## src/rtl/agc_time_pulse_gen.sv

```systemverilog
`timescale 1ns/1ps
// Purpose: AGC master timing sequencer producing T01..T12, phase strobes, Johnson phase counter, stop/step control.
// Latency: every output is a flop; an input sampled at one rising edge shows up on outputs right after that edge.
// Backpressure: none; GOJAM/STOP_/MSTRT are sampled every clock, downstream must consume pulses as they occur.
module agc_time_pulse_gen #(
  parameter int PHASES_PER_T = 4,
  parameter int TPULSES      = 12
) (
  input  logic CLOCK,
  input  logic rst,
  input  logic GOJAM,
  input  logic STOP_,
  input  logic MSTRT,
  output logic T01,
  output logic T02,
  output logic T03,
  output logic T04,
  output logic T05,
  output logic T06,
  output logic T07,
  output logic T08,
  output logic T09,
  output logic T10,
  output logic T11,
  output logic T12,
  output logic T01_,
  output logic T02_,
  output logic T03_,
  output logic T04_,
  output logic T05_,
  output logic T06_,
  output logic T07_,
  output logic T08_,
  output logic T09_,
  output logic T10_,
  output logic T11_,
  output logic T12_,
  output logic P01,
  output logic P02,
  output logic P03,
  output logic P04,
  output logic P05,
  output logic P05_,
  output logic PHS2_,
  output logic PHS4_,
  output logic T12USE_,
  output logic STOPPED
);

  // The phase/pulse counters below are sized for exactly 4 phases and 12 pulses.
  if (PHASES_PER_T != 4 || TPULSES != 12) begin : g_cfg_check
    $error("agc_time_pulse_gen: PHASES_PER_T must be 4 and TPULSES must be 12");
  end

  localparam logic [1:0] PH_LAST = 2'd3;
  localparam logic [3:0] TP_FIRST = 4'd1;
  localparam logic [3:0] TP_LAST  = 4'd12;

  typedef enum logic {
    S_RUN  = 1'b0,
    S_STOP = 1'b1
  } state_t;

  state_t      state_q, state_d;
  logic [1:0]  ph_q, ph_d;
  logic [3:0]  tp_q, tp_d;
  logic [4:0]  jc_q, jc_d;

  logic        run_d;
  logic [12:1] t_d;
  logic        phs2_n_d, phs4_n_d, t12use_n_d;

  logic [12:1] t_q, t_n_q;
  logic        p05_n_q, phs2_n_q, phs4_n_q, t12use_n_q, stopped_q;

  // Next-state: GOJAM restart, then stop/step handling, then normal phase/pulse advance
  always_comb begin
    state_d = state_q;
    ph_d    = ph_q;
    tp_d    = tp_q;
    jc_d    = jc_q;
    if (GOJAM) begin
      // Restart truncates the MCT without a stop check; jc deliberately untouched.
      state_d = S_RUN;
      ph_d    = 2'd0;
      tp_d    = TP_FIRST;
    end else if (state_q == S_STOP) begin
      // STOP_ released or a single-step request both resume at T01 ph0.
      // A step with STOP_ still low stops again at the next end of MCT.
      if (STOP_ || MSTRT) begin
        state_d = S_RUN;
        ph_d    = 2'd0;
        tp_d    = TP_FIRST;
      end
    end else if (ph_q == PH_LAST) begin
      ph_d = 2'd0;
      if (tp_q == TP_LAST) begin
        // End of MCT: Johnson counter steps whether or not we stop here.
        jc_d = {jc_q[3:0], ~jc_q[4]};
        tp_d = TP_FIRST;
        if (!STOP_) begin
          state_d = S_STOP;
        end
      end else begin
        tp_d = tp_q + 4'd1;
      end
    end else begin
      ph_d = ph_q + 2'd1;
    end
  end

  // Output decode of the next state, so the output flops hold the decode of the current state
  always_comb begin
    run_d      = (state_d == S_RUN);
    t_d        = '0;
    if (run_d) begin
      t_d = 12'h001 << (tp_d - TP_FIRST);
    end
    phs2_n_d   = !(run_d && (ph_d == 2'd1));
    phs4_n_d   = !(run_d && (ph_d == 2'd3));
    // STOP_ is registered here as part of the output decode, giving the per-clock re-evaluation.
    t12use_n_d = !(run_d && (tp_d == TP_LAST) && STOP_);
  end

  // Sequencer state registers
  always_ff @(posedge CLOCK) begin
    if (rst) begin
      state_q <= S_RUN;
      ph_q    <= 2'd0;
      tp_q    <= TP_FIRST;
      jc_q    <= 5'b00000;
    end else begin
      state_q <= state_d;
      ph_q    <= ph_d;
      tp_q    <= tp_d;
      jc_q    <= jc_d;
    end
  end

  // Output registers, reset to the T01 ph0 running decode
  always_ff @(posedge CLOCK) begin
    if (rst) begin
      t_q        <= 12'h001;
      t_n_q      <= ~12'h001;
      p05_n_q    <= 1'b1;
      phs2_n_q   <= 1'b1;
      phs4_n_q   <= 1'b1;
      t12use_n_q <= 1'b1;
      stopped_q  <= 1'b0;
    end else begin
      t_q        <= t_d;
      t_n_q      <= ~t_d;
      p05_n_q    <= ~jc_d[4];
      phs2_n_q   <= phs2_n_d;
      phs4_n_q   <= phs4_n_d;
      t12use_n_q <= t12use_n_d;
      stopped_q  <= ~run_d;
    end
  end

  assign T01  = t_q[1];
  assign T02  = t_q[2];
  assign T03  = t_q[3];
  assign T04  = t_q[4];
  assign T05  = t_q[5];
  assign T06  = t_q[6];
  assign T07  = t_q[7];
  assign T08  = t_q[8];
  assign T09  = t_q[9];
  assign T10  = t_q[10];
  assign T11  = t_q[11];
  assign T12  = t_q[12];
  assign T01_ = t_n_q[1];
  assign T02_ = t_n_q[2];
  assign T03_ = t_n_q[3];
  assign T04_ = t_n_q[4];
  assign T05_ = t_n_q[5];
  assign T06_ = t_n_q[6];
  assign T07_ = t_n_q[7];
  assign T08_ = t_n_q[8];
  assign T09_ = t_n_q[9];
  assign T10_ = t_n_q[10];
  assign T11_ = t_n_q[11];
  assign T12_ = t_n_q[12];

  assign P01     = jc_q[0];
  assign P02     = jc_q[1];
  assign P03     = jc_q[2];
  assign P04     = jc_q[3];
  assign P05     = jc_q[4];
  assign P05_    = p05_n_q;
  assign PHS2_   = phs2_n_q;
  assign PHS4_   = phs4_n_q;
  assign T12USE_ = t12use_n_q;
  assign STOPPED = stopped_q;

endmodule

```

## config.mk

```make
export PLATFORM = asap7
export DESIGN_NAME = agc_time_pulse_gen
export DESIGN_NICKNAME = d
export VERILOG_FILES = /design/src/rtl/agc_time_pulse_gen.sv
export SDC_FILE = /design/constraint.sdc
export NUM_CORES = 1
export LEC_CHECK = 0
export BUFFER_PORTS_ARGS = -buffer_cell BUFx2_ASAP7_75t_R
export CORE_UTILIZATION = 60
export CORNER = TC
export DETAILED_ROUTE_END_ITERATION = 10
export PLACE_DENSITY = 0.9
export SYNTH_ARGS = -nofsm -noshare
export SYNTH_HDL_FRONTEND = slang
export SYNTH_SLANG_ARGS = --single-unit
```

## constraint.sdc

```tcl
# times in ps, capacitances in fF
create_clock -name CLOCK -period 610 [get_ports CLOCK]
set_clock_uncertainty 20 [all_clocks]
set_input_delay 122 -clock CLOCK [delete_from_list [all_inputs] [get_ports CLOCK]]
set_output_delay 122 -clock CLOCK [all_outputs]
set_load 2 [all_outputs]
```

## Word level (Yosys, flattened, before mapping)

Cells that the tools add are included.

- Register bits: 40
- Bits of input ports: 5
- Output and inout port bits: 34
- Logic and storage cells: 55

- Add/subtract/negate cells: 3
- Eq/ne operators: 5
- Shifts and indexed selects: 1
- Mux-type cells: 20
- Bitwise gates (word level): 6
- Reduce and logical (&&, ||, !) cells: 9

Operators with widths:

| kind | count |
|---|---|
| 2-to-1 mux 4 bit | 5 |
| 2-to-1 mux 5 bit | 4 |
| 2-to-1 mux 12 bit | 1 |
| NOT 12 bit | 1 |
| << shifter 1 x 4 -> 12 bit (first input constant) | 1 |
| equality test 4 bit (second input constant) | 2 |
| 2-to-1 mux 2 bit | 4 |
| 2-to-1 mux 1 bit | 6 |
| NOT 1 bit | 5 |
| adder 4 x 1 -> 4 bit (second input constant) | 1 |
| equality test 2 bit (second input constant) | 2 |
| logical AND 1 bit | 4 |
| AND reduction 4 bit | 1 |
| subtractor 4 x 1 -> 4 bit (second input constant) | 1 |
| logical NOT 1 bit | 3 |
| adder 2 x 1 -> 2 bit (second input constant) | 1 |
| equality test 2 x 1 -> 1 bit (second input constant) | 1 |
| logical OR 1 bit | 1 |

## Depth between registers and ports, before layout

Gate-level depths: netlist of the first run.

- Depth in word-level cells: 9
- Mapped depth: 7
- Mapped depth without buffers: 6

## Worst setup path after synthesis of the first run

Ideal clock, no wire load.

- Path kind: input -> register
- Start point: input STOP_
- End point: register t_q[5] (netlist bit)
- Setup time: 20.6 ps
- Data arrival time: 296.5 ps
- Required time: 569.4 ps
- Slack: 272.9 ps
- Stages on the path: 6
- Path buffers: 0
- Cells stage by stage: NOR2x1 -> NOR2x1 -> OR3x1 -> OR3x2 -> INVx4 -> AND4x1

- Word-level cells in the longest chain between the ends: 7
- Elaborated cells on any way between the ends: 13
- Classes of those cells: add/sub (1); shift (1); mux (10); reduce/logical (1)

Ends and longest elaborated chain:

| item | line | RTL |
|---|---|---|
| start: declaration | 12 | `input logic STOP_,` |
| logical OR 1 bit | 90 | `if (STOP_ \|\| MSTRT) begin` |
| 2-to-1 mux 4 bit | 90 |  |
| 2-to-1 mux 4 bit | 87 | `end else if (state_q == S_STOP) begin` |
| 2-to-1 mux 4 bit | 82 | `if (GOJAM) begin` |
| subtractor 4 x 1 -> 4 bit | 117 | `t_d = 12'h001 << (tp_d - TP_FIRST);` |
| << shifter 1 x 4 -> 12 bit | 117 |  |
| 2-to-1 mux 12 bit (*) | 116 | `if (run_d) begin` |
| end signal: assignment | 151 | `t_q <= t_d;` |
| end: declaration | 73 | `logic [12:1] t_q, t_n_q;` |

Every way passes the cells marked *; elsewhere a longest branch is shown, timed or not.
A chain may end at the register's enable or synchronous reset.

## Final worst setup path of the first run

- Start point: register stopped_q (netlist: STOPPED)
- End point: output STOPPED

RTL lines:

| item | line | RTL |
|---|---|---|
| start: declaration | 74 | `logic p05_n_q, phs2_n_q, phs4_n_q, t12use_n_q, stopped_q;` |
| start signal: assignment | 157 | `stopped_q <= ~run_d;` |
| end: declaration | 47 | `output logic STOPPED` |

No word-level cell between the ends.

==> impl_metrics.tcl, run 1 <==
set metrics [dict create \
    r2r_cells 6 \
    maxCapViolations 0 \
    dp_slack_ps 228 \
    cts_made_buffers 5 \
    yosys_warnings 1 \
    grt_pass1_vias 1766 \
    drtIter0Drc 42 \
    startpoint "STOPPED" \
    io_pins 39 \
    clk_latency_ps 53 \
    drc 0 \
    routed_wl_um 459 \
    core_um2 43.7 \
    synth_nets 222 \
    die_x_um 8.78 \
    min_path_type "reg2reg" \
    r2r-end "t_q[5]" \
    fmax_ghz 2.47 \
    m2Wirelength_um 164 \
    grt_max_degree 18 \
    fin_hold_ws_ps 51.7 \
    design.die.area_um2 77.0 \
    cts_sinks 40 \
    crit_path_max_fanout 17 \
    clk_pin_slew_ps 35 \
    setup_slack_ps 205 \
    rsz0062_at_grt "no" \
    finalHoldViolCount 0 \
    min_period_over_period 0.664 \
    arrival_ps 263 \
    finalNetCount 258 \
    start_kind "flop" \
    min_period_ps 405 \
    rr_startpoint "STOPPED" \
    ant_nets 0 \
    area_growth_pct 14.3 \
    vias_per_cell 6.46 \
    ir_drop_mv 0.840 \
    cts_tree "done" \
    synth-seq-cells 40 \
    grt_use_total 0.0783 \
    status "complete, no violations" \
    setup-violations-final 0 \
    wl_m3_um 217 \
    r2r_slack_ps 228 \
    postSynthAreaPerCell_um2 0.127 \
    grt_pass1_wl_um 767 \
    worst_slew_pin_slew_ps 130 \
    die_h_um 8.78 \
    p_leak_nw 29.9 \
    numPortBuffers 38 \
    holdBufCountCts 0 \
    crit_path_end_kind "output pin" \
    vias 1943 \
    relSlewSlack 0.595 \
    critical_path.endpoint "STOPPED" \
    worst-setup-path-type "reg2out" \
    synth_area_um2 27.6 \
    slew_viol_final 0 \
    cts_resized 0 \
    drive_above_1_share 0.340 \
    cts_setup_buffers 0 \
    cts_max_path_buffers 2 \
    postSynthCellCount 217 \
    cts-root-buf "BUFx2" \
    routed-wl-m4_um 55 \
    power_density_nw_per_um2 3700 \
    wl_per_cell_um 1.52 \
    diodes 0 \
    grt-ovfl-total 0 \
    gp_congestion 0.501 \
    h-tree-depth 2 \
    crit_required_ps 468 \
    first_pass_iters 2 \
    start_util 0.630 \
    fp-row-count 24 \
    hpwlAfterDp_um 363 \
    seq_area_frac_synth 0.423 \
    yosysUniqueCellTypes 30 \
    tns_ps 0 \
]
## flip-flops by register name, summed over array words and instances, names as in the netlist
name and count:
P05_ 1, PHS2_ 1, PHS4_ 1, STOPPED 1, T12USE_ 1, jc_q 5
ph_q 2, t_n_q 12, t_q 12, tp_q 4
## stage by stage
step	power, W	instance area (um2)	cells	utilization
after floorplan	0.0000844	27.6	217	-
after global placement	0.0000856	31.0	294	0.708
after detailed placement	0.0000857	31.0	294	0.708
after CTS	0.000117	31.5	301	0.720
after global routing	0.000119	31.5	301	0.720
final	0.000116	31.5	301	0.720
## worst min-delay path by stage
stage	slack, ps	cells after the start	from	end
2_1_floorplan	52	2	jc_q[4]	jc_q[4]
3_3_place_gp	55	2	jc_q[4]	jc_q[4]
3_5_place_dp	54	2	jc_q[4]	jc_q[4]
4_1_cts	53	2	jc_q[3]	jc_q[4]
5_1_grt	55	2	jc_q[3]	jc_q[4]
6_report	52	2	jc_q[3]	jc_q[4]
## cell families (layout without fill, tap and decap cells)
kind of cell	count (synthesis)	in the layout	synth area share
xor+xnor	1	1	0.00582
compound gates	34	34	0.158
simple gates	88	88	0.312
buf+inv	54	90	0.101
flops	40	40	0.423
## layer usage
metal  global-route usage  part of all wire  vias up
M2                  0.167              0.36      995
M1                      -                 -      804
M6                      0                 0        0
M7                      0                 0        -
M4                 0.0316              0.12       27
M3                  0.148              0.47      117
M5                 0.0365             0.044        0
## critical path: stages, from the launching register on
cell and delay (ps):
DFFHQNx1 112, INVx2 58, BUFx2 39
## cell usage after synthesis
library cell   n  area, um2
INVx1         43       1.88
DFFHQNx1      40       11.7
OA211x2       13       1.52
OR4x1         13       1.33
NOR2x1        11      0.962
AND2x2         9      0.787
AND3x1         9      0.787
NAND2x1        9      0.787
OR3x1          9      0.787
AND4x1         8      0.816
OR2x2          8      0.700
BUFx2          7      0.510
AO21x1         5      0.437
NOR3x1         4      0.642
OR5x1          4      0.467
AO211x2        3      0.700
AOI21x1        3      0.350
OA21x2         3      0.306
OAI21x1        3      0.350
AOI211x1       2      0.350
NAND3x1        2      0.321
AND5x1         1      0.117
AO31x2         1      0.233
AO32x1         1      0.117
BUFx3          1     0.0875
BUFx6f         1      0.146
INVx2          1     0.0583
INVx4          1     0.0875
OR3x2          1      0.102
XNOR2x2        1      0.160
## power by group
group,total (W),switching (W),internal [W]
clock network,0.0000342,0.0000244,0.00000976
registers,0.0000776,0.000000388,0.0000772
logic,0.00000462,0.00000292,0.00000169
total,0.000116,0.0000277,0.0000886
## layout by cell type (no fill, tap or decap)
cell	netlist	final
AND2x2	9	9
AND3x1	9	9
AND4x1	8	8
AND5x1	1	1
AO211x2	3	3
AO21x1	5	5
AO31x2	1	1
AO32x1	1	1
AOI211x1	2	2
AOI21x1	3	3
BUFx2	7	43
DFFHQNx1	40	40
INVx1	43	43
INVx2	1	1
INVx3	0	2
INVx4	1	1
NAND2x1	9	9
NAND3x1	2	2
NOR2x1	11	11
NOR3x1	4	4
OA211x2	13	13
OA21x2	3	3
OAI21x1	3	3
OR2x2	8	8
OR3x1	9	9
OR3x2	1	1
OR4x1	13	13
OR5x1	4	4
XNOR2x2	1	1
## area by class of cell
type,instances,area (um2)
Multi-Input combinational cell,123,13.1
Fill cell,223,12.2
Sequential cell,40,11.7
Timing Repair Buffer,38,2.77
Inverter,45,2.03
Tap cell,48,1.40
Clock buffer,5,0.365
Clock inverter,2,0.146
(Power assumes the default switching activity.)
==> run 2: changes to the inputs <==
- CORE_UTILIZATION: 60 -> 56
- PLACE_DENSITY: 0.9 -> 0.85
- clock period: 610 -> 410 ps (I/O delays scaled with it)
==> impl_metrics.tcl, run 2 (synthesis results as in run 1) <==
set metrics [dict create \
    status "complete, no violations" \
    worst-setup-path-type "reg2reg" \
    dp_slack_ps 69.9 \
    layout_commonest_cell "BUFx2" \
    cts_resized 0 \
    crit_required_ps 429 \
    holdBufCountCts 0 \
    p_leak_nw 30.4 \
    grt_use_total 0.0757 \
    diodes 0 \
    cp_common_cell "OA211x2" \
    slew_viol_final 0 \
    drtIter0Drc 26 \
    io_pins 39 \
    ant_nets 0 \
    slowest_delay_ps 97 \
    placed_area_um2 31.1 \
    worst_slew_pin_slew_ps 97.8 \
    cp_slowest_cell "DFFHQNx1" \
    crit_path_max_fanout 13 \
    final_core_util 0.677 \
    fp-row-count 25 \
    arrival_ps 353 \
    start_kind "flop" \
    drive_above_1_share 0.345 \
    cts_made_buffers 5 \
    cts_setup_buffers 0 \
    min_period_ps 334 \
    first_pass_iters 2 \
    vias 1983 \
    cts_tree "done" \
    finalHoldViolCount 0 \
    multi_input_area_um2 13.1 \
    wl_per_cell_um 1.54 \
    core_um2 47.0 \
    cts_max_path_buffers 2 \
    setup_slack_ps 76.0 \
    min_path_type "in2reg" \
    die_x_um 9.01 \
    crit_path_end_kind "flop" \
    top_regs "t_n_q (12), t_q (12), jc_q (5)" \
    finalPower_w 0.000185 \
    rsz0062_at_grt "no" \
    fmax_ghz 2.99 \
    gp_congestion 0.500 \
    hpwlAfterDp_um 359 \
    crit_chain "INVx1 -> OA211x2 -> OR4x1 -> OA211x2 -> AOI21x1" \
    grt_max_degree 18 \
    clk_latency_ps 53 \
    maxCapViolations 0 \
    cts_sinks 40 \
    regArea_um2 11.7 \
    final_cell_mix "BUFx2 (44), INVx1 (43), DFFHQNx1 (40), OA211x2 (13), OR4x1 (13)" \
    die_h_um 9.01 \
    clk_pin_slew_ps 37 \
    h-tree-depth 2 \
    area_growth_pct 15.6 \
    finalNetCount 259 \
    stdcell_area_um2 31.8 \
    routed_wl_um 471 \
    fillCellCount 272 \
    tns_ps 0 \
    grt-ovfl-total 0 \
    cts-root-buf "BUFx2" \
    design.die.area_um2 81.3 \
    min_period_over_period 0.815 \
    grt_pass1_vias 1771 \
    start_util 0.586 \
    power_density_nw_per_um2 5800 \
    relSlewSlack 0.694 \
    numPortBuffers 38 \
    setup-violations-final 0 \
    vias_per_cell 6.50 \
    drc 0 \
    grt_pass1_wl_um 764 \
    ir_drop_mv 1.44 \
]
run 2: cell types whose count changed in the layout (fill, tap and decap cells not counted), sizes merged:
| cell | delta |
|---|---|
| BUF | +3 |
| INV | -1 |
run 2: critical path, delay by kind of cell, from the launching register on:
| kind | cells | cell delay (ps) |
|---|---|---|
| AOI/OAI and AO/OA | 3 | 112 |
| and+or+nand+nor | 1 | 45 |
| buffers and inverters | 1 | 44 |
| DFF | 1 | 97 |
run 2: area by class of cell:
cell class	instances	area share
clock buffer	7	0.0201
clock inverter	1	0.00229
inverter	45	0.0636
multi-input combinational	123	0.412
sequential	40	0.366
tap	50	0.0458
timing repair buffer	39	0.0897
run 2: power breakdown:
part           switching, W   total [W]  internal, W
Clock             0.0000364   0.0000624    0.0000260
Sequential      0.000000577    0.000115     0.000115
Combinational    0.00000437  0.00000691   0.00000251
Total             0.0000414    0.000185     0.000143
run 2: final timing paths:
path         endpoint    start  slack [ps]  cells past startpoint
max          t_n_q[1]  tp_q[0]          76                      5
min          t_n_q[1]      rst          35                      2
max reg2reg  t_n_q[1]  tp_q[0]          76                      5
min reg2reg   jc_q[4]  jc_q[3]          49                      2
run 2: stage by stage:
stage               hold slack, ps  cells
detailed placement            54.1    297
CTS                           34.3    305
global route                  32.2    305
floorplan                     52.0    217
global placement              54.4    297
finish                        35.0    305
run 2: per-layer routing:
layer / vias to the layer above / routed length [um] / global-route usage
M1: 807 / - / -
M2: 1009 / 164 / 0.165
M3: 140 / 219 / 0.147
M4: 27 / 64 / 0.0260
M5: 0 / 23 / 0.0322
M6: 0 / 0 / 0
M7: - / 0 / 0
==> run 3: changes to the inputs <==
- ABC_AREA: default -> 1
- CORE_UTILIZATION: 56 -> 50
- PLACE_DENSITY: 0.85 -> 0.81
- clock period: 410 -> 290 ps (I/O delays scaled with it)
==> impl_metrics.tcl, run 3 <==
set metrics [dict create \
    clk_pin_slew_ps 36 \
    diodes 0 \
    p_switching_w 0.0000613 \
    ir_drop_mv 2.32 \
    hpwlAfterDp_um 368 \
    area_growth_pct 38.8 \
    regArea_um2 11.7 \
    slowest_delay_ps 64 \
    fillCellCount 274 \
    grt_max_degree 13 \
    multi_input_area_um2 12.7 \
    yosys.area.top_type "DFFHQNx1" \
    fp-row-count 27 \
    p_int_w 0.000201 \
    setup_slack_ps -25.7 \
    h-tree-depth 2 \
    yosysMostFrequentCell "INVx1" \
    gr-usage-m3 0.141 \
    switching_share 0.234 \
    layout_commonest_cell "BUFx3" \
    routed-wl-m4_um 46 \
    dp_slack_ps -30.6 \
    status "finished, violations left" \
    gp_congestion 0.490 \
    finalHoldViolCount 0 \
    cp_common_cell "OAI21x1" \
    vias_per_cell 5.02 \
    gr-usage-m2 0.128 \
    cts_made_buffers 5 \
    die_x_um 9.42 \
    power_density_nw_per_um2 6840 \
    maxCapViolations 0 \
    worst-setup-path-type "reg2reg" \
    wl_m3_um 219 \
    fin_hold_ws_ps 3.66 \
    synth_top_area_frac 0.423 \
    seq_area_frac_synth 0.423 \
    grt_use_total 0.0669 \
    drive_above_1_share 0.479 \
    postSynthCellCount 223 \
    cts_sinks 40 \
    grt_pass1_vias 1895 \
    holdBufCountCts 0 \
    relSlewSlack 0.776 \
    ant_nets 0 \
    top_regs "t_n_q (12), t_q (12), jc_q (5)" \
    min_period_ps 316 \
    wl_per_cell_um 1.14 \
    final_cell_mix "BUFx3 (55), INVx1 (50), BUFx2 (43), DFFHQNx1 (38), NOR2x1 (23)" \
    crit_path_max_fanout 8 \
    drc 0 \
    vias 1908 \
    p_leak_nw 45.0 \
    numPortBuffers 38 \
    start_util 0.515 \
    io_pins 39 \
    setup-violations-final 29 \
    synth_area_um2 27.6 \
    yosys_warnings 1 \
    slew_viol_final 0 \
    grt-ovfl-total 0 \
    die_h_um 9.42 \
    top_usage_layer "M3" \
    core_um2 53.5 \
    crit_chain "BUFx6f -> INVx11 -> OAI21x1 -> INVx1 -> OAI21x1 -> NAND2x2 -> NOR2x1 -> OAI21x1 -> BUFx3 -> XOR2x2 -> NOR2x2 -> NAND2x1" \
    cts-root-buf "BUFx2" \
    clk_latency_ps 53 \
    start_kind "flop" \
    fmax_ghz 3.17 \
    tns_ps -358 \
    worst_slew_pin_slew_ps 71.6 \
    grtUsagem4 0.0321 \
    min_path_type "in2reg" \
    seqPwrFrac 0.624 \
    rsz0062_at_grt "yes" \
    synth-seq-cells 40 \
    m2Wirelength_um 153 \
    cts_max_path_buffers 2 \
    crit_path_end_kind "flop" \
    synthTopCellsByArea "DFFHQNx1 (42%), INVx1 (8.6%), NOR2x1 (8.6%)" \
    yosys-top-cells-count "INVx1 (54), DFFHQNx1 (40), NOR2x1 (27)" \
    clock_power_share 0.320 \
    yosysUniqueCellTypes 25 \
    routed_wl_um 435 \
    synthArstFlopShare 0 \
    cts_tree "done" \
    drtIter0Drc 25 \
    arrival_ps 336 \
    first_pass_iters 2 \
    violations "negative setup slack" \
    pwr-share-comb 0.057 \
    synth_nets 228 \
    crit_required_ps 310 \
    postSynthAreaPerCell_um2 0.124 \
    design.die.area_um2 88.8 \
    cp_slowest_cell "DFFHQNx1" \
    min_period_over_period 1.09 \
    synth_ff_type "DFFHQNx1" \
    finalNetCount 330 \
    grt_pass1_wl_um 764 \
]
-- run 3: final timing paths --
path                start        to  slack (ps)  depth (start not counted)
setup / recovery  STOPPED  t_n_q[9]         -26                         12
hold / removal        rst  t_n_q[1]           4                          2
setup reg to reg  STOPPED  t_n_q[9]         -26                         12
hold reg to reg   jc_q[3]   jc_q[4]          60                          3
-- run 3: logic make-up after synthesis --
kind of cell / after synthesis / share of synthesized area
xor+xnor: 3 / 0.0175
simple gates: 81 / 0.292
flops: 40 / 0.423
compound gates: 32 / 0.137
buf+inv: 67 / 0.131
-- run 3: final cells by class --
type / count / area share
multi-input cells: 116 / 0.332
flip-flops and latches: 40 / 0.306
repair buffers: 99 / 0.221
inverters: 63 / 0.0827
well taps: 54 / 0.0412
clock buffers: 7 / 0.0156
clock inverters: 1 / 0.00191
-- run 3: metal layers --
layer | vias up | part of all wire
M7 | - | 0
M6 | 0 | 0
M5 | 0 | 0.037
M4 | 20 | 0.11
M3 | 68 | 0.50
M2 | 964 | 0.35
M1 | 856 | -
-- run 3: worst max-delay path, delay by kind of cell, from the launching register on --
kind	cells	cell delay [ps]
flops	1	64
compound gates	3	48
buf+inv	4	75
xor+xnor	1	36
simple gates	4	57
-- run 3: timing repair --
item                       CTS  global route
pin swaps                   14            12
setup endpoints to repair   31            32
resized for setup           13             1
setup buffers                7             5
cloned                       0             0
-- run 3: power by group through the flow --
stage,logic [W],clock network [W],registers [W]
after global placement,0.0000143,0,0.000171
final,0.0000148,0.0000837,0.000163
after CTS,0.0000149,0.0000843,0.000163
after floorplan,0.00000920,0,0.000171
after detailed placement,0.0000144,0,0.000171
after global routing,0.0000156,0.0000888,0.000163
-- run 3: through the flow --
stage,utilization,area (um2),power (W),cells
after floorplan,-,27.7,0.000180,223
after global placement,0.675,36.1,0.000185,362
after detailed placement,0.675,36.1,0.000185,362
after CTS,0.709,37.9,0.000263,377
after global routing,0.715,38.3,0.000268,380
final,0.715,38.3,0.000262,380
